`config.mk`:
```
export PLATFORM = asap7
export DESIGN_NAME = second_down_flat
export DESIGN_NICKNAME = d
export VERILOG_FILES = /design/src/rtl/second_down_pkg.sv /design/src/rtl/second_down_if.sv /design/src/rtl/second_down_counter_down.sv /design/src/rtl/second_down.sv /design/src/flat_wrapper.sv
export SDC_FILE = /design/constraint.sdc
export NUM_CORES = 1
export LEC_CHECK = 0
export BUFFER_PORTS_ARGS = -buffer_cell BUFx2_ASAP7_75t_R
export CAP_MARGIN = 40
export CORE_UTILIZATION = 40
export CORNER = BC
export DETAILED_ROUTE_END_ITERATION = 8
export PLACE_DENSITY = 0.63
export SYNTH_ARGS = -nofsm -noshare
export SYNTH_HDL_FRONTEND = slang
export SYNTH_HIERARCHICAL = 1
export SYNTH_MINIMUM_KEEP_SIZE = 0
export SYNTH_SLANG_ARGS = --single-unit
export TNS_END_PERCENT = 5
```
`constraint.sdc`:
```
# times in ps, capacitances in fF
create_clock -name clock -period 230 [get_ports clock]
set_input_delay 34.5 -clock clock [delete_from_list [all_inputs] [get_ports clock]]
set_output_delay 34.5 -clock clock [all_outputs]
set_load 1 [all_outputs]
```
`src/rtl/second_down_pkg.sv`:
```
// Shared types and constants for the seconds down-counter stage.
package second_down_pkg;

  localparam int MODULO_DEF = 60;
  localparam int BITS_DEF   = 6;

  typedef enum logic [1:0] {
    ST_SET  = 2'd0,
    ST_HOLD = 2'd1,
    ST_RUN  = 2'd2
  } state_e;

  // Active-low segments, bit 0 = a ... bit 6 = g.
  localparam logic [6:0] SEG_0     = 7'b1000000;
  localparam logic [6:0] SEG_1     = 7'b1111001;
  localparam logic [6:0] SEG_2     = 7'b0100100;
  localparam logic [6:0] SEG_3     = 7'b0110000;
  localparam logic [6:0] SEG_4     = 7'b0011001;
  localparam logic [6:0] SEG_5     = 7'b0010010;
  localparam logic [6:0] SEG_6     = 7'b0000010;
  localparam logic [6:0] SEG_7     = 7'b1111000;
  localparam logic [6:0] SEG_8     = 7'b0000000;
  localparam logic [6:0] SEG_9     = 7'b0010000;
  localparam logic [6:0] SEG_BLANK = 7'b1111111;

  // Digits above 9 cannot occur for legal moduli; show blank if they do.
  function automatic logic [6:0] seg_enc(input logic [3:0] d);
    case (d)
      4'd0:    return SEG_0;
      4'd1:    return SEG_1;
      4'd2:    return SEG_2;
      4'd3:    return SEG_3;
      4'd4:    return SEG_4;
      4'd5:    return SEG_5;
      4'd6:    return SEG_6;
      4'd7:    return SEG_7;
      4'd8:    return SEG_8;
      4'd9:    return SEG_9;
      default: return SEG_BLANK;
    endcase
  endfunction

endpackage

```
`src/rtl/second_down_if.sv`:
```
// Control/status bundle of the seconds stage.
interface second_down_if;
  logic        tick;
  logic        set;
  logic        up;
  logic        run;
  logic        borrow_in;
  logic        sec_borrow;
  logic        sec_zero;
  logic [13:0] sec_7seg;

  modport master (
    output tick, set, up, run, borrow_in,
    input  sec_borrow, sec_zero, sec_7seg
  );

  modport slave (
    input  tick, set, up, run, borrow_in,
    output sec_borrow, sec_zero, sec_7seg
  );
endinterface

```
`src/rtl/second_down_counter_down.sv`:
```
// Modulo-MODULO counter: decrement wraps 0 -> MODULO-1 with a registered
// borrow pulse, increment wraps MODULO-1 -> 0 silently. dec_en wins if both.
module counter_down #(
  parameter int MODULO = 60,
  parameter int BITS   = 6
) (
  input  logic            clk,
  input  logic            rst_n,
  input  logic            dec_en,
  input  logic            inc_en,
  output logic [BITS-1:0] count,
  output logic            borrow
);
  localparam logic [BITS-1:0] MAX = BITS'(MODULO - 1);

  // Count register and one-cycle borrow flag raised on the wrapping edge.
  always_ff @(posedge clk or negedge rst_n) begin
    if (!rst_n) begin
      count  <= '0;
      borrow <= 1'b0;
    end else begin
      borrow <= 1'b0;
      if (dec_en) begin
        if (count == '0) begin
          count  <= MAX;
          borrow <= 1'b1;
        end else begin
          count <= count - BITS'(1);
        end
      end else if (inc_en) begin
        count <= (count == MAX) ? '0 : count + BITS'(1);
      end
    end
  end
endmodule

```
`src/rtl/second_down.sv`:
```
// Seconds stage of a down-counting timer: button conditioning, mode FSM,
// modulo counter and two-digit 7-segment encoding.
module second_down
  import second_down_pkg::*;
#(
  parameter int MODULO = MODULO_DEF,
  parameter int BITS   = BITS_DEF
) (
  input  logic         clock,
  input  logic         reset,
  second_down_if.slave io
);
  logic            up_s1, up_s2, up_q, up_pulse;
  state_e          state_q, state_d;
  logic            dec_en, inc_en;
  logic [BITS-1:0] count;
  logic            unused_borrow_in;

  // Higher stage's zero request is reserved; nothing here acts on it yet.
  assign unused_borrow_in = io.borrow_in;

  // Two-flop synchronizer plus history flop for the active-low button.
  always_ff @(posedge clock or negedge reset) begin
    if (!reset) begin
      up_s1 <= 1'b1;
      up_s2 <= 1'b1;
      up_q  <= 1'b1;
    end else begin
      up_s1 <= io.up;
      up_s2 <= up_s1;
      up_q  <= up_s2;
    end
  end

  assign up_pulse = up_q & ~up_s2;

  // Mode state register.
  always_ff @(posedge clock or negedge reset) begin
    if (!reset) state_q <= ST_HOLD;
    else        state_q <= state_d;
  end

  // Next mode and per-mode counter enables; only one enable per state.
  always_comb begin
    state_d = state_q;
    dec_en  = 1'b0;
    inc_en  = 1'b0;
    if (io.set) begin
      state_d = ST_SET;
    end else begin
      case (state_q)
        ST_SET:  state_d = io.run ? ST_RUN : ST_HOLD;
        ST_HOLD: state_d = io.run ? ST_RUN : ST_HOLD;
        ST_RUN:  state_d = io.run ? ST_RUN : ST_HOLD;
        default: state_d = ST_HOLD;
      endcase
    end
    case (state_q)
      ST_SET:  inc_en = up_pulse;
      ST_RUN:  dec_en = io.tick;
      default: ;
    endcase
  end

  counter_down #(.MODULO(MODULO), .BITS(BITS)) u_cnt (
    .clk    (clock),
    .rst_n  (reset),
    .dec_en (dec_en),
    .inc_en (inc_en),
    .count  (count),
    .borrow (io.sec_borrow)
  );

  // Display path is purely combinational from the count register.
  always_comb begin
    int tens_i;
    int ones_i;
    tens_i      = int'(count) / 10;
    ones_i      = int'(count) % 10;
    io.sec_7seg = {seg_enc(4'(tens_i)), seg_enc(4'(ones_i))};
  end

  assign io.sec_zero = (count == '0);
endmodule

```
`src/flat_wrapper.sv`:
```
// flat-port wrapper written by rule: the top's interface ports become plain ports
module second_down_flat import second_down_pkg::*;
#(
  parameter int MODULO = MODULO_DEF,
  parameter int BITS   = BITS_DEF
)
  (clock, reset, io_tick, io_set, io_up, io_run, io_borrow_in, io_sec_borrow, io_sec_zero, io_sec_7seg);
  second_down_if io_i ();
  input  logic clock;
  input  logic reset;
  input wire logic [$bits(io_i.tick)-1:0] io_tick;
  input wire logic [$bits(io_i.set)-1:0] io_set;
  input wire logic [$bits(io_i.up)-1:0] io_up;
  input wire logic [$bits(io_i.run)-1:0] io_run;
  input wire logic [$bits(io_i.borrow_in)-1:0] io_borrow_in;
  output wire logic [$bits(io_i.sec_borrow)-1:0] io_sec_borrow;
  output wire logic [$bits(io_i.sec_zero)-1:0] io_sec_zero;
  output wire logic [$bits(io_i.sec_7seg)-1:0] io_sec_7seg;
  assign io_i.tick = io_tick;
  assign io_i.set = io_set;
  assign io_i.up = io_up;
  assign io_i.run = io_run;
  assign io_i.borrow_in = io_borrow_in;
  assign io_sec_borrow = io_i.sec_borrow;
  assign io_sec_zero = io_i.sec_zero;
  assign io_sec_7seg = io_i.sec_7seg;
  second_down #(.MODULO(MODULO), .BITS(BITS)) u_core (.clock(clock), .reset(reset), .io(io_i));
endmodule
```
* Word-level counts from Yosys, hierarchy flattened
Memories as Yosys holds them, arrays and structs flattened. Cells that the tools add are included.
Cells by class: add/sub/neg operators 2, divide/modulo/power cells 2, equal/unequal tests 3, multiplexer cells 11, bitwise gates (word level) 2, reductions and logical operators 4
Operator list (count):
- divider 7 x 5 -> 32 bit, second input constant | 1
- remainder unit 7 x 5 -> 32 bit, second input constant | 1
- 2-to-1 mux 6 bit | 4
- adder 6 x 1 -> 6 bit, second input constant | 1
- == test 6 bit, second input constant | 1
- zero test 6 bit | 1
- 2-to-1 mux 2 bit | 3
- subtractor 6 x 1 -> 6 bit, second input constant | 1
- 2-to-1 mux 1 bit | 4
- OR reduction 3 bit | 1
- == test 2 x 1 -> 1 bit, second input constant | 1
- == test 2 bit, second input constant | 1
- zero test 2 bit | 1
- nonzero test 2 bit | 1
- AND 1 bit | 1
- inverter 1 bit | 1
Storage, ports and cells: register bits after elaboration 12, ROM bits 224, output and inout port bits 16, logic and storage cells 32, memories kept 2
Memories:
- (name not given) | depth 16, bits a word 7, rd ports 1, clocked after memory_dff 0, wr ports 0, line second_down_pkg.sv:28 | case (d)
- (name not given) | depth 16, bits a word 7, rd ports 1, clocked after memory_dff 0, wr ports 0, line second_down_pkg.sv:28

* Logic depth before layout (Yosys ltp)
Gate-level depths: netlist (run 1).
word-level depth 5, gate-level depth with buffers 8

* Modules after synthesis
Netlist (run 1), hierarchy kept.
Modules (own cells, without submodules):
- second_down | instances 1, cells each 142, area an instance 14.799 µm², sequential area each 1.895 µm²
- counter_down | instances 1, cells each 59, area an instance 7.552 µm², sequential area each 2.654 µm²

* Worst setup path before layout (run 1)
OpenSTA, ideal clock, no wires.
kind flip-flop to output port, start register u_core.u_cnt.count[0], end output port io_sec_7seg[1], data arrival time 181.3 ps, data required time 195.5 ps, slack 14.2 ps, cell stages (with the launch flop) 8, cells stage by stage DFFASRHQNx1 > BUFx4f > INVx1 > XOR2x2 > OR2x2 > OA211x2 > OA211x2 > AO21x2
On the way: cells in the longest elaborated chain, start to end 2
RTL lines:
- start, declared | line second_down_counter_down.sv:11 | output logic [BITS-1:0] count,
- start signal, assigned | line second_down_counter_down.sv:28 | count <= count - BITS'(1);
- start signal, assigned | line second_down_counter_down.sv:31 | count <= (count == MAX) ? '0 : count + BITS'(1);
- remainder unit 7 x 5 -> 32 bit | line second_down.sv:79 | ones_i = int'(count) % 10;
- memory (16 x 7 bit)
- end, declared | line flat_wrapper.sv:18 | output wire logic [$bits(io_i.sec_7seg)-1:0] io_sec_7seg;
No other way between the ends.

* Worst setup path after layout (run 1)
start register u_core.u_cnt.count[1], end output port io_sec_7seg[1]
The elaborated chain is that of the path after synthesis.

==> impl_metrics.json, run 1 <==
{
  "die_h_um": 9.48,
  "viasPerCell": 6.84,
  "n_fill_cell": 332,
  "cp_max_fo": 7,
  "min_period_over_period_pct": 107,
  "clkLatencyLatePin_ps": 31,
  "final.setup.tns_ps": -113,
  "skew_ps": 2.25,
  "synth_top_area_share_pct": 20.4,
  "hpwl_um": 334,
  "fin_nets": 251,
  "outcome": "finished, violations left",
  "crit_path_start": "u_core/u_cnt/count[1]$_DFFE_PN0P_",
  "cts.sinks": 12,
  "crit_path_start_kind": "flip-flop",
  "place_area_um2": 26.1,
  "p_leak_nw": 16.4,
  "synthArstFlopShare_pct": 100,
  "die_width_um": 9.48,
  "grt_pass1_wl_um": 747,
  "drt_iter0_markers": 47,
  "cp_data_arrival_time_ps": 212,
  "gr-total-overflow": 0,
  "ys_top_cells_by_count": "19 x INVx1, 18 x AND3x1, 16 x AO21x1",
  "area_growth_pct": 22.0,
  "r2r_slack_ps": 38,
  "htreeDepth": 1,
  "hold_viol_final": 0,
  "crit_type": "flip-flop to primary output",
  "start_util_pct": 41.4,
  "yosys-top-cells-area": "DFFASRHQNx1 20%, AND3x1 7.0%, AO21x1 6.3%, AO221x1 5.9%, NOR2x1 5.9%",
  "netlist_instances": 201,
  "antenna_cells": 0,
  "cp.required_ps": 196,
  "max_freq_ghz": 4.06,
  "synth_top_cell_by_area": "DFFASRHQNx1",
  "mappedNetlistArea_um2": 22.4,
  "worstHoldPathType": "input pin to asynchronous set/reset pin",
  "vias": 2031,
  "drc_errors": 0,
  "yosysWarningCount": 34,
  "grt_max_degree": 24,
  "maxSlewViolCount": 0,
  "holdWs_ps": 4.76,
  "core_region_area_um2": 53.9,
  "grt_usage_pct": 6.36,
  "design_area_um2": 27.3,
  "yosysUniqueCellTypes": 34,
  "die_area_um2": 89.8,
  "clkTransAtPathRegs_ps": 17,
  "worst_pin_slew_ps": 47.5,
  "ys.flop_type": "DFFASRHQNx1",
  "final.setup.worst_slack_ps": -16.3,
  "rsz0062_at_grt": "yes",
  "routed_wl_um": 472,
  "cts_root_buf": "BUFx2",
  "relSlewSlack_pct": 85.2,
  "avgSynthCellArea_um2": 0.111,
  "num_rows": 27,
  "violations": "setup timing",
  "tritoncts.num_buffers": 3,
  "tritoncts": "built",
  "pin_count": 23,
  "fin_crit_ps": 246,
  "first_pass_iters": 4,
  "powerDensity_nw_per_um2": 44400,
  "ir_drop_v": 0.00736,
  "final-setup-viol-count": 11,
  "numPortBuffers": 21,
  "ys_ff_latch": 12,
  "crit_path_end_kind": "primary output",
  "drive_above_1_share_pct": 43.2,
  "routabilityCongestion": 0.561,
  "grt_pass1_vias": 1688,
  "wl_per_cell_um": 1.59,
  "regToRegStartpoint": "u_core/state_q[1]$_DFF_PN0_",
  "cts_buffer_depth": 2,
  "yosysMostFrequentCell": "INVx1",
  "final_antenna_net_count": 0,
  "maxCapViolations": 0,
  "ys_seq_area_share_pct": 20.4
}
-- layout by cell type (no fill, tap or decap), types with 3 or more instances in the layout --
cell | netlist | final
XOR2x2 | 3 | 3
AND4x1 | 5 | 5
AO32x1 | 3 | 3
INVx2 | 2 | 5
AND3x1 | 18 | 17
NAND2x1 | 6 | 6
AO21x1 | 16 | 16
OA21x2 | 10 | 10
BUFx2 | 10 | 24
OA211x2 | 6 | 6
OR2x2 | 6 | 6
BUFx3 | 4 | 19
AO221x1 | 9 | 9
BUFx6f | 2 | 5
NOR2x1 | 15 | 15
AND2x2 | 13 | 13
OR4x1 | 7 | 7
INVx1 | 19 | 15
DFFASRHQNx1 | 12 | 12
OR3x1 | 11 | 11
TIEHIx1 | 2 | 12
XNOR2x2 | 3 | 3
-- final cells by class --
class	instances	area, µm²	share of cell area (%)
clock buffer	4	0.394	1.44
inverter	22	1.09	4.01
multi-input combinational	147	15.1	55.4
sequential	12	4.55	16.7
tap	54	1.57	5.77
tie	12	0.525	1.92
timing repair buffer	46	4.04	14.8
-- sequential cells by signal (all words and copies together), names as in the netlist --
register and flops:
u_core/up_s2 1, u_core/up_q 1, u_core/state_q 2, u_core/u_cnt/borrow 1, u_core/up_s1 1, u_core/u_cnt/count 6
-- where the power goes --
part / switching (W) / internal (W)
Sequential: 0.0000145 / 0.0000957
Clock: 0.0000269 / 0.0000370
Combinational: 0.000490 / 0.000546
-- per-stage QoR --
| stage | instances | total power, W | util, % | setup slack (ps) |
|---|---|---|---|---|
| 3_3_place_gp | 286 | 0.00110 | 48.4 | 5.38 |
| 3_5_place_dp | 286 | 0.00110 | 48.4 | 5.01 |
| 5_1_grt | 297 | 0.00125 | 50.6 | -22.7 |
| 6_report | 297 | 0.00121 | 50.6 | -16.3 |
| 4_1_cts | 294 | 0.00119 | 50.1 | -19.1 |
| 2_1_floorplan | 211 | 0.000912 | - | 14.2 |
-- final timing paths --
check	endpoint	depth (start not counted)
worst max-delay path	io_sec_7seg[1]	7
max in group asynchronous	u_core/state_q[0]$_DFF_PN1_	1
worst max register to register	u_core/u_cnt/count[1]$_DFFE_PN0P_	6
worst min register to register	u_core/up_s2$_DFF_PN1_	1
worst min-delay path	u_core/u_cnt/count[2]$_DFFE_PN0P_	1
min in group clock	u_core/state_q[0]$_DFF_PN1_	2
-- logic make-up (layout without fill, tap and decap cells) --
family | Yosys count | after routing | share of synthesized area [%]
simple gates | 85 | 85 | 35.0
compound gates | 54 | 54 | 26.9
buf+inv | 40 | 72 | 11.7
flops | 12 | 12 | 20.4
xor+xnor | 7 | 7 | 5.09
other cells | 2 | 12 | 0.391
fa+ha+maj | 1 | 1 | 0.587
-- critical path, cell delays in order, from the launching register on --
cell,delay (ps)
DFFASRHQNx1,47
INVx2,16
XOR2x2,23
OR2x2,17
OA211x2,25
OA211x2,22
AO21x2,18
BUFx3,12
-- routing by layer --
metal	global-route usage, %	share of wire [%]	vias up	wire length [µm]
M4	2.13	13	19	63
M7	0	0	-	0
M5	1.69	3.0	0	14
M6	0	0	0	0
M1	-	-	779	-
M2	15.3	36	1070	168
M3	11.8	48	163	225
-- timing repair --
item                       CTS  global route
gates cloned                 0             1
gates resized for setup      6             3
setup endpoints to repair   11            11
hold buffers                 0             1
pin swaps                    1             1
setup buffers                4             1
hold endpoints to repair     0             1
(Power assumes the default switching activity.)
==> inputs of run 2 (changes only) <==
--- a/config.mk
+++ b/config.mk
@@ -7,10 +7,10 @@
 export LEC_CHECK = 0
 export BUFFER_PORTS_ARGS = -buffer_cell BUFx2_ASAP7_75t_R
 export CAP_MARGIN = 40
-export CORE_UTILIZATION = 40
+export CORE_UTILIZATION = 58
 export CORNER = BC
 export DETAILED_ROUTE_END_ITERATION = 8
-export PLACE_DENSITY = 0.63
+export PLACE_DENSITY = 0.83
 export SYNTH_ARGS = -nofsm -noshare
 export SYNTH_HDL_FRONTEND = slang
 export SYNTH_HIERARCHICAL = 1
==> run 2 against run 1 <==
  * The run still ends with setup timing unresolved
  * Cell area fell by 0.64%
  * Flip-flop and latch count is the same
  * Via count is 0.69% higher
==> impl_metrics.json, run 2 (same netlist as run 1, synthesis figures left out) <==
{
  "p_leak_nw": 16.5,
  "n_fill_cell": 212,
  "die_area_um2": 67.4,
  "max_freq_ghz": 4.06,
  "largest_register_ffs": 6,
  "drt_iter0_markers": 106,
  "largestRegisters": "u_core/u_cnt/count (6), u_core/state_q (2)",
  "powerDensity_nw_per_um2": 45100,
  "cts_buffer_depth": 2,
  "grt_usage_pct": 8.68,
  "min_period_over_period_pct": 107,
  "htreeDepth": 1,
  "switchingPower_w": 0.000540,
  "antenna_cells": 0,
  "tritoncts.num_buffers": 3,
  "core_region_area_um2": 36.6,
  "cp_data_arrival_time_ps": 212,
  "numPortBuffers": 21,
  "routed_wl_um": 485,
  "final-setup-viol-count": 7,
  "post-place-ws_ps": 7.61,
  "tritoncts": "built",
  "final_cell_mix": "23 x BUFx2, 22 x BUFx3, 18 x AND3x1",
  "crit_path_end_kind": "primary output",
  "hpwl_um": 333,
  "cp.required_ps": 196,
  "drive_above_1_share_pct": 43.9,
  "fin_crit_ps": 246,
  "final_common_cell": "BUFx2",
  "maxSlewViolCount": 0,
  "skew_ps": 1.77,
  "pin_count": 23,
  "multi_input_area_um2": 15.1,
  "worst_pin_slew_ps": 51.2,
  "rsz0062_at_grt": "yes",
  "pwr-share-clk_pct": 5.2,
  "final.setup.tns_ps": -94.3,
  "final.setup.worst_slack_ps": -16.5,
  "power.total_w": 0.00122,
  "worstHoldPathType": "input pin to asynchronous set/reset pin",
  "num_rows": 22,
  "die_width_um": 8.21,
  "cts_root_buf": "BUFx2",
  "fin_nets": 252,
  "first_pass_iters": 3,
  "grt_pass1_vias": 1692,
  "switching_share_pct": 44.2,
  "comb_power_share_pct": 85.7,
  "crit_type": "flip-flop to primary output",
  "drc_errors": 0,
  "area_growth_pct": 21.3,
  "crit_path_start_kind": "flip-flop",
  "ir_drop_v": 0.0124,
  "cell_internal_pwr_w": 0.000682,
  "regArea_um2": 4.55,
  "largest-register": "u_core/u_cnt/count",
  "vias": 2045,
  "cp_max_fo": 7,
  "grt_pass1_wl_um": 782,
  "cts.sinks": 12,
  "hold_viol_final": 0,
  "wl_per_cell_um": 1.68,
  "start_util_pct": 61.1,
  "gr-total-overflow": 0,
  "seq_power_share_pct": 9.0,
  "viasPerCell": 7.10,
  "final_antenna_net_count": 0,
  "clkTransAtPathRegs_ps": 17,
  "relSlewSlack_pct": 84.0,
  "holdWs_ps": 6.26,
  "routabilityCongestion": 0.493,
  "clkLatencyLatePin_ps": 30,
  "violations": "setup timing",
  "grt_max_degree": 17,
  "die_h_um": 8.21,
  "r2r_slack_ps": 32,
  "outcome": "finished, violations left",
  "maxCapViolations": 0,
  "post-route-util_pct": 74.1
}
[run 2: power by group through the flow]
stage                     combinational (W)  sequential (W)  clock (W)
final                               0.00105        0.000111  0.0000637
after global routing                0.00108        0.000112  0.0000671
after CTS                           0.00101        0.000111  0.0000638
after detailed placement           0.000978        0.000109          0
after global placement             0.000974        0.000109          0
after floorplan                    0.000796        0.000117          0
[run 2: worst paths after layout]
path                                              startpoint                                 to  cells after the start
max                        u_core/u_cnt/count[0]$_DFFE_PN0P_                     io_sec_7seg[1]                      7
min                                                    reset        u_core/state_q[1]$_DFF_PN0_                      1
max reg2reg                      u_core/state_q[1]$_DFF_PN0_  u_core/u_cnt/count[1]$_DFFE_PN0P_                      6
min reg2reg                           u_core/up_s1$_DFF_PN1_             u_core/up_s2$_DFF_PN1_                      1
max in group asynchronous                              reset             u_core/up_s1$_DFF_PN1_                      1
min in group clock                                    io_set        u_core/state_q[0]$_DFF_PN1_                      2
[run 2: through the flow]
step | cell area [µm²] | cells
floorplan | 22.8 | 211
CTS | 26.6 | 283
global placement | 25.7 | 276
finish | 27.1 | 288
global route | 27.1 | 288
detailed placement | 25.7 | 276
[run 2: final cells by class]
type	count	area share (%)
inverters	22	4.14
repair buffers	47	15.1
flip-flops and latches	12	16.8
clock buffers	4	1.45
tie cells	12	1.94
well taps	44	4.73
multi-input cells	147	55.9
[run 2: per-layer routing]
layer  vias to the layer above  global-route usage [%]  share of wire (%)  routed length [µm]
M5                           0                    1.29                1.9                   9
M3                         177                    16.2                 49                 236
M2                        1077                    22.6                 34                 167
M1                         781                       -                  -                   -
M4                          10                    2.27                 14                  70
M7                           -                       0                  0                   0
M6                           0                       0                  0                   0
[run 2: critical path: stages, from the launching register on]
cell         delay, ps
DFFASRHQNx1         47
INVx2               17
XOR2x2              23
OR2x2               17
OA211x2             25
OA211x2             22
AO21x2              18
BUFx3               12
[run 2: what timing repair did]
action / in CTS / in global routing
gates resized for setup: 9 / 5
pin swaps: 0 / 6
hold buffers: 0 / 1
hold endpoints to repair: 0 / 1
endpoints found under the setup margin: 11 / 11
gates cloned: 1 / 0
setup buffers: 2 / 4
==> inputs of run 3 (changes only) <==
==> constraint.sdc (replaced) <==
# times in ps, capacitances in fF
create_clock -name clock -period 230 [get_ports clock]
set_input_delay 34.5 -clock clock [delete_from_list [all_inputs] [get_ports clock]]
set_output_delay 34.5 -clock clock [all_outputs]
set_load 5 [all_outputs]
==> run 3 against run 2 <==
  * The run still ends with setup timing unresolved
  * Count of clock-buffer cells in the layout unchanged
  * Largest cell class unchanged
  * Clock power about the same
  * Non-clock buffer count increased by 10
  * Clock skew is 0.071 ps higher
  * Critical path type unchanged
  * Critical path depth rose by 1
  * Fmax is 1.1% lower
  * Worst setup slack worse by 2.6 ps
  * Combinational power rose by 23%
==> impl_metrics.json, run 3 (same netlist as run 1, synthesis figures left out) <==
{
  "slowest_delay_ps": 47,
  "num_rows": 22,
  "drc_errors": 0,
  "clkTransAtPathRegs_ps": 17,
  "relSlewSlack_pct": 84.1,
  "crit_type": "flip-flop to primary output",
  "worstHoldPathType": "input pin to asynchronous set/reset pin",
  "design_area_um2": 28.5,
  "grt_usage_pct": 9.24,
  "cp_top_family": "flip-flops",
  "grt_pass1_wl_um": 829,
  "wirelength_m2_um": 174,
  "routabilityCongestion": 0.540,
  "violations": "setup timing",
  "first_pass_iters": 3,
  "hpwl_um": 373,
  "gr-total-overflow": 0,
  "numPortBuffers": 21,
  "final.setup.worst_slack_ps": -19.1,
  "cts_buffer_depth": 2,
  "max_freq_ghz": 4.01,
  "powerDensity_nw_per_um2": 51400,
  "critPathBufInv": 3,
  "tritoncts": "built",
  "cts.sinks": 12,
  "tritoncts.num_buffers": 3,
  "hold_viol_final": 0,
  "die_area_um2": 67.4,
  "ir_drop_v": 0.0121,
  "clkLatencyLatePin_ps": 30,
  "die_h_um": 8.21,
  "min_period_over_period_pct": 108,
  "antenna_cells": 0,
  "pin_count": 23,
  "grt_max_degree": 17,
  "drive_above_1_share_pct": 46.5,
  "power.total_w": 0.00146,
  "fin_crit_ps": 249,
  "crit_chain": "INVx2 > BUFx6f > OR3x1 > NOR2x1 > OR3x1 > OA211x2 > AO21x2 > BUFx6f",
  "die_width_um": 8.21,
  "largest_register_ffs": 6,
  "crit_path_start_kind": "flip-flop",
  "skew_ps": 1.84,
  "core_region_area_um2": 36.6,
  "final-setup-viol-count": 11,
  "routed_wl_um": 551,
  "final_common_cell": "BUFx3",
  "maxCapViolations": 0,
  "place_area_um2": 26.1,
  "cts_root_buf": "BUFx2",
  "p_leak_nw": 17.9,
  "drt_iter0_markers": 53,
  "wl_m4_um": 81,
  "vias": 2224,
  "post-route-util_pct": 77.9,
  "grt_pass1_vias": 1864,
  "cp.required_ps": 196,
  "viasPerCell": 7.46,
  "start_util_pct": 61.1,
  "rsz0062_at_grt": "yes",
  "fin_nets": 262,
  "largestRegisters": "u_core/u_cnt/count (6), u_core/state_q (2)",
  "crit_path_end_kind": "primary output",
  "fin_cells": 298,
  "area_growth_pct": 27.4,
  "m3_length_um": 286,
  "slowest_stage": "DFFASRHQNx1",
  "cp_data_arrival_time_ps": 215,
  "holdWs_ps": 5.30,
  "largest-register": "u_core/u_cnt/count",
  "cp_max_fo": 8,
  "dp.cells": 280,
  "htreeDepth": 1,
  "wl_per_cell_um": 1.85,
  "outcome": "finished, violations left",
  "worst_pin_slew_ps": 50.8,
  "final_cell_mix": "35 x BUFx3, 18 x AND3x1, 16 x AO21x1",
  "final_antenna_net_count": 0,
  "maxSlewViolCount": 0
}
[run 3: worst register-to-register path, delay by kind of cell, from the launching register on]
family | cells | stage delay (ps)
flops | 1 | 48
xor+xnor | 1 | 21
compound gates | 1 | 16
buf+inv | 2 | 42
simple gates | 2 | 56
[run 3: what timing repair did]
action / 4_1_cts / 5_1_grt
gates resized for setup: 27 / 3
cloned: 1 / 0
endpoints found under the hold margin: 0 / 1
endpoints found under the setup margin: 12 / 12
pin swaps: 3 / 3
setup buffers: 11 / 1
hold buffers: 0 / 1
[run 3: area by class of cell]
type                    instances  area [µm²]
inverters                      22        1.15
multi-input cells             147        15.2
flip-flops and latches         12        4.55
clock buffers                   4       0.394
tie cells                      12       0.525
fillers                       172        8.09
well taps                      44        1.28
repair buffers                 57        5.37
[run 3: power breakdown]
group / total [W] / internal, W / switching [W]
Clock: 0.0000635 / 0.0000370 / 0.0000265
Sequential: 0.000111 / 0.0000957 / 0.0000156
Combinational: 0.00129 / 0.000641 / 0.000648
Total: 0.00146 / 0.000774 / 0.000690
[run 3: final timing paths]
path | depth (start not counted) | slack (ps) | startpoint | endpoint
worst max-delay path | 8 | -19 | u_core/u_cnt/count[0]$_DFFE_PN0P_ | io_sec_7seg[1]
worst min-delay path | 1 | 5 | reset | u_core/u_cnt/borrow$_DFF_PN0_
worst max register to register | 6 | 33 | u_core/state_q[1]$_DFF_PN0_ | u_core/u_cnt/count[1]$_DFFE_PN0P_
worst min register to register | 1 | 33 | u_core/up_s1$_DFF_PN1_ | u_core/up_s2$_DFF_PN1_
max in group asynchronous | 1 | 198 | reset | u_core/up_s1$_DFF_PN1_
min in group clock | 2 | 11 | io_set | u_core/state_q[0]$_DFF_PN1_
[run 3: metal layers]
layer | up-vias | track usage (%) | share of wire, %
M1 | 801 | - | -
M2 | 1172 | 21.0 | 32
M3 | 240 | 20.2 | 52
M4 | 11 | 2.09 | 15
M5 | 0 | 1.35 | 1.6
M6 | 0 | 0 | 0
M7 | - | 0 | 0
[run 3: metrics by stage]
stage,setup TNS [ps],worst slack [ps]
floorplan,0,0.822
global placement,0,3.80
detailed placement,0,4.77
CTS,-120,-16.9
global route,-174,-24.2
finish,-125,-19.1
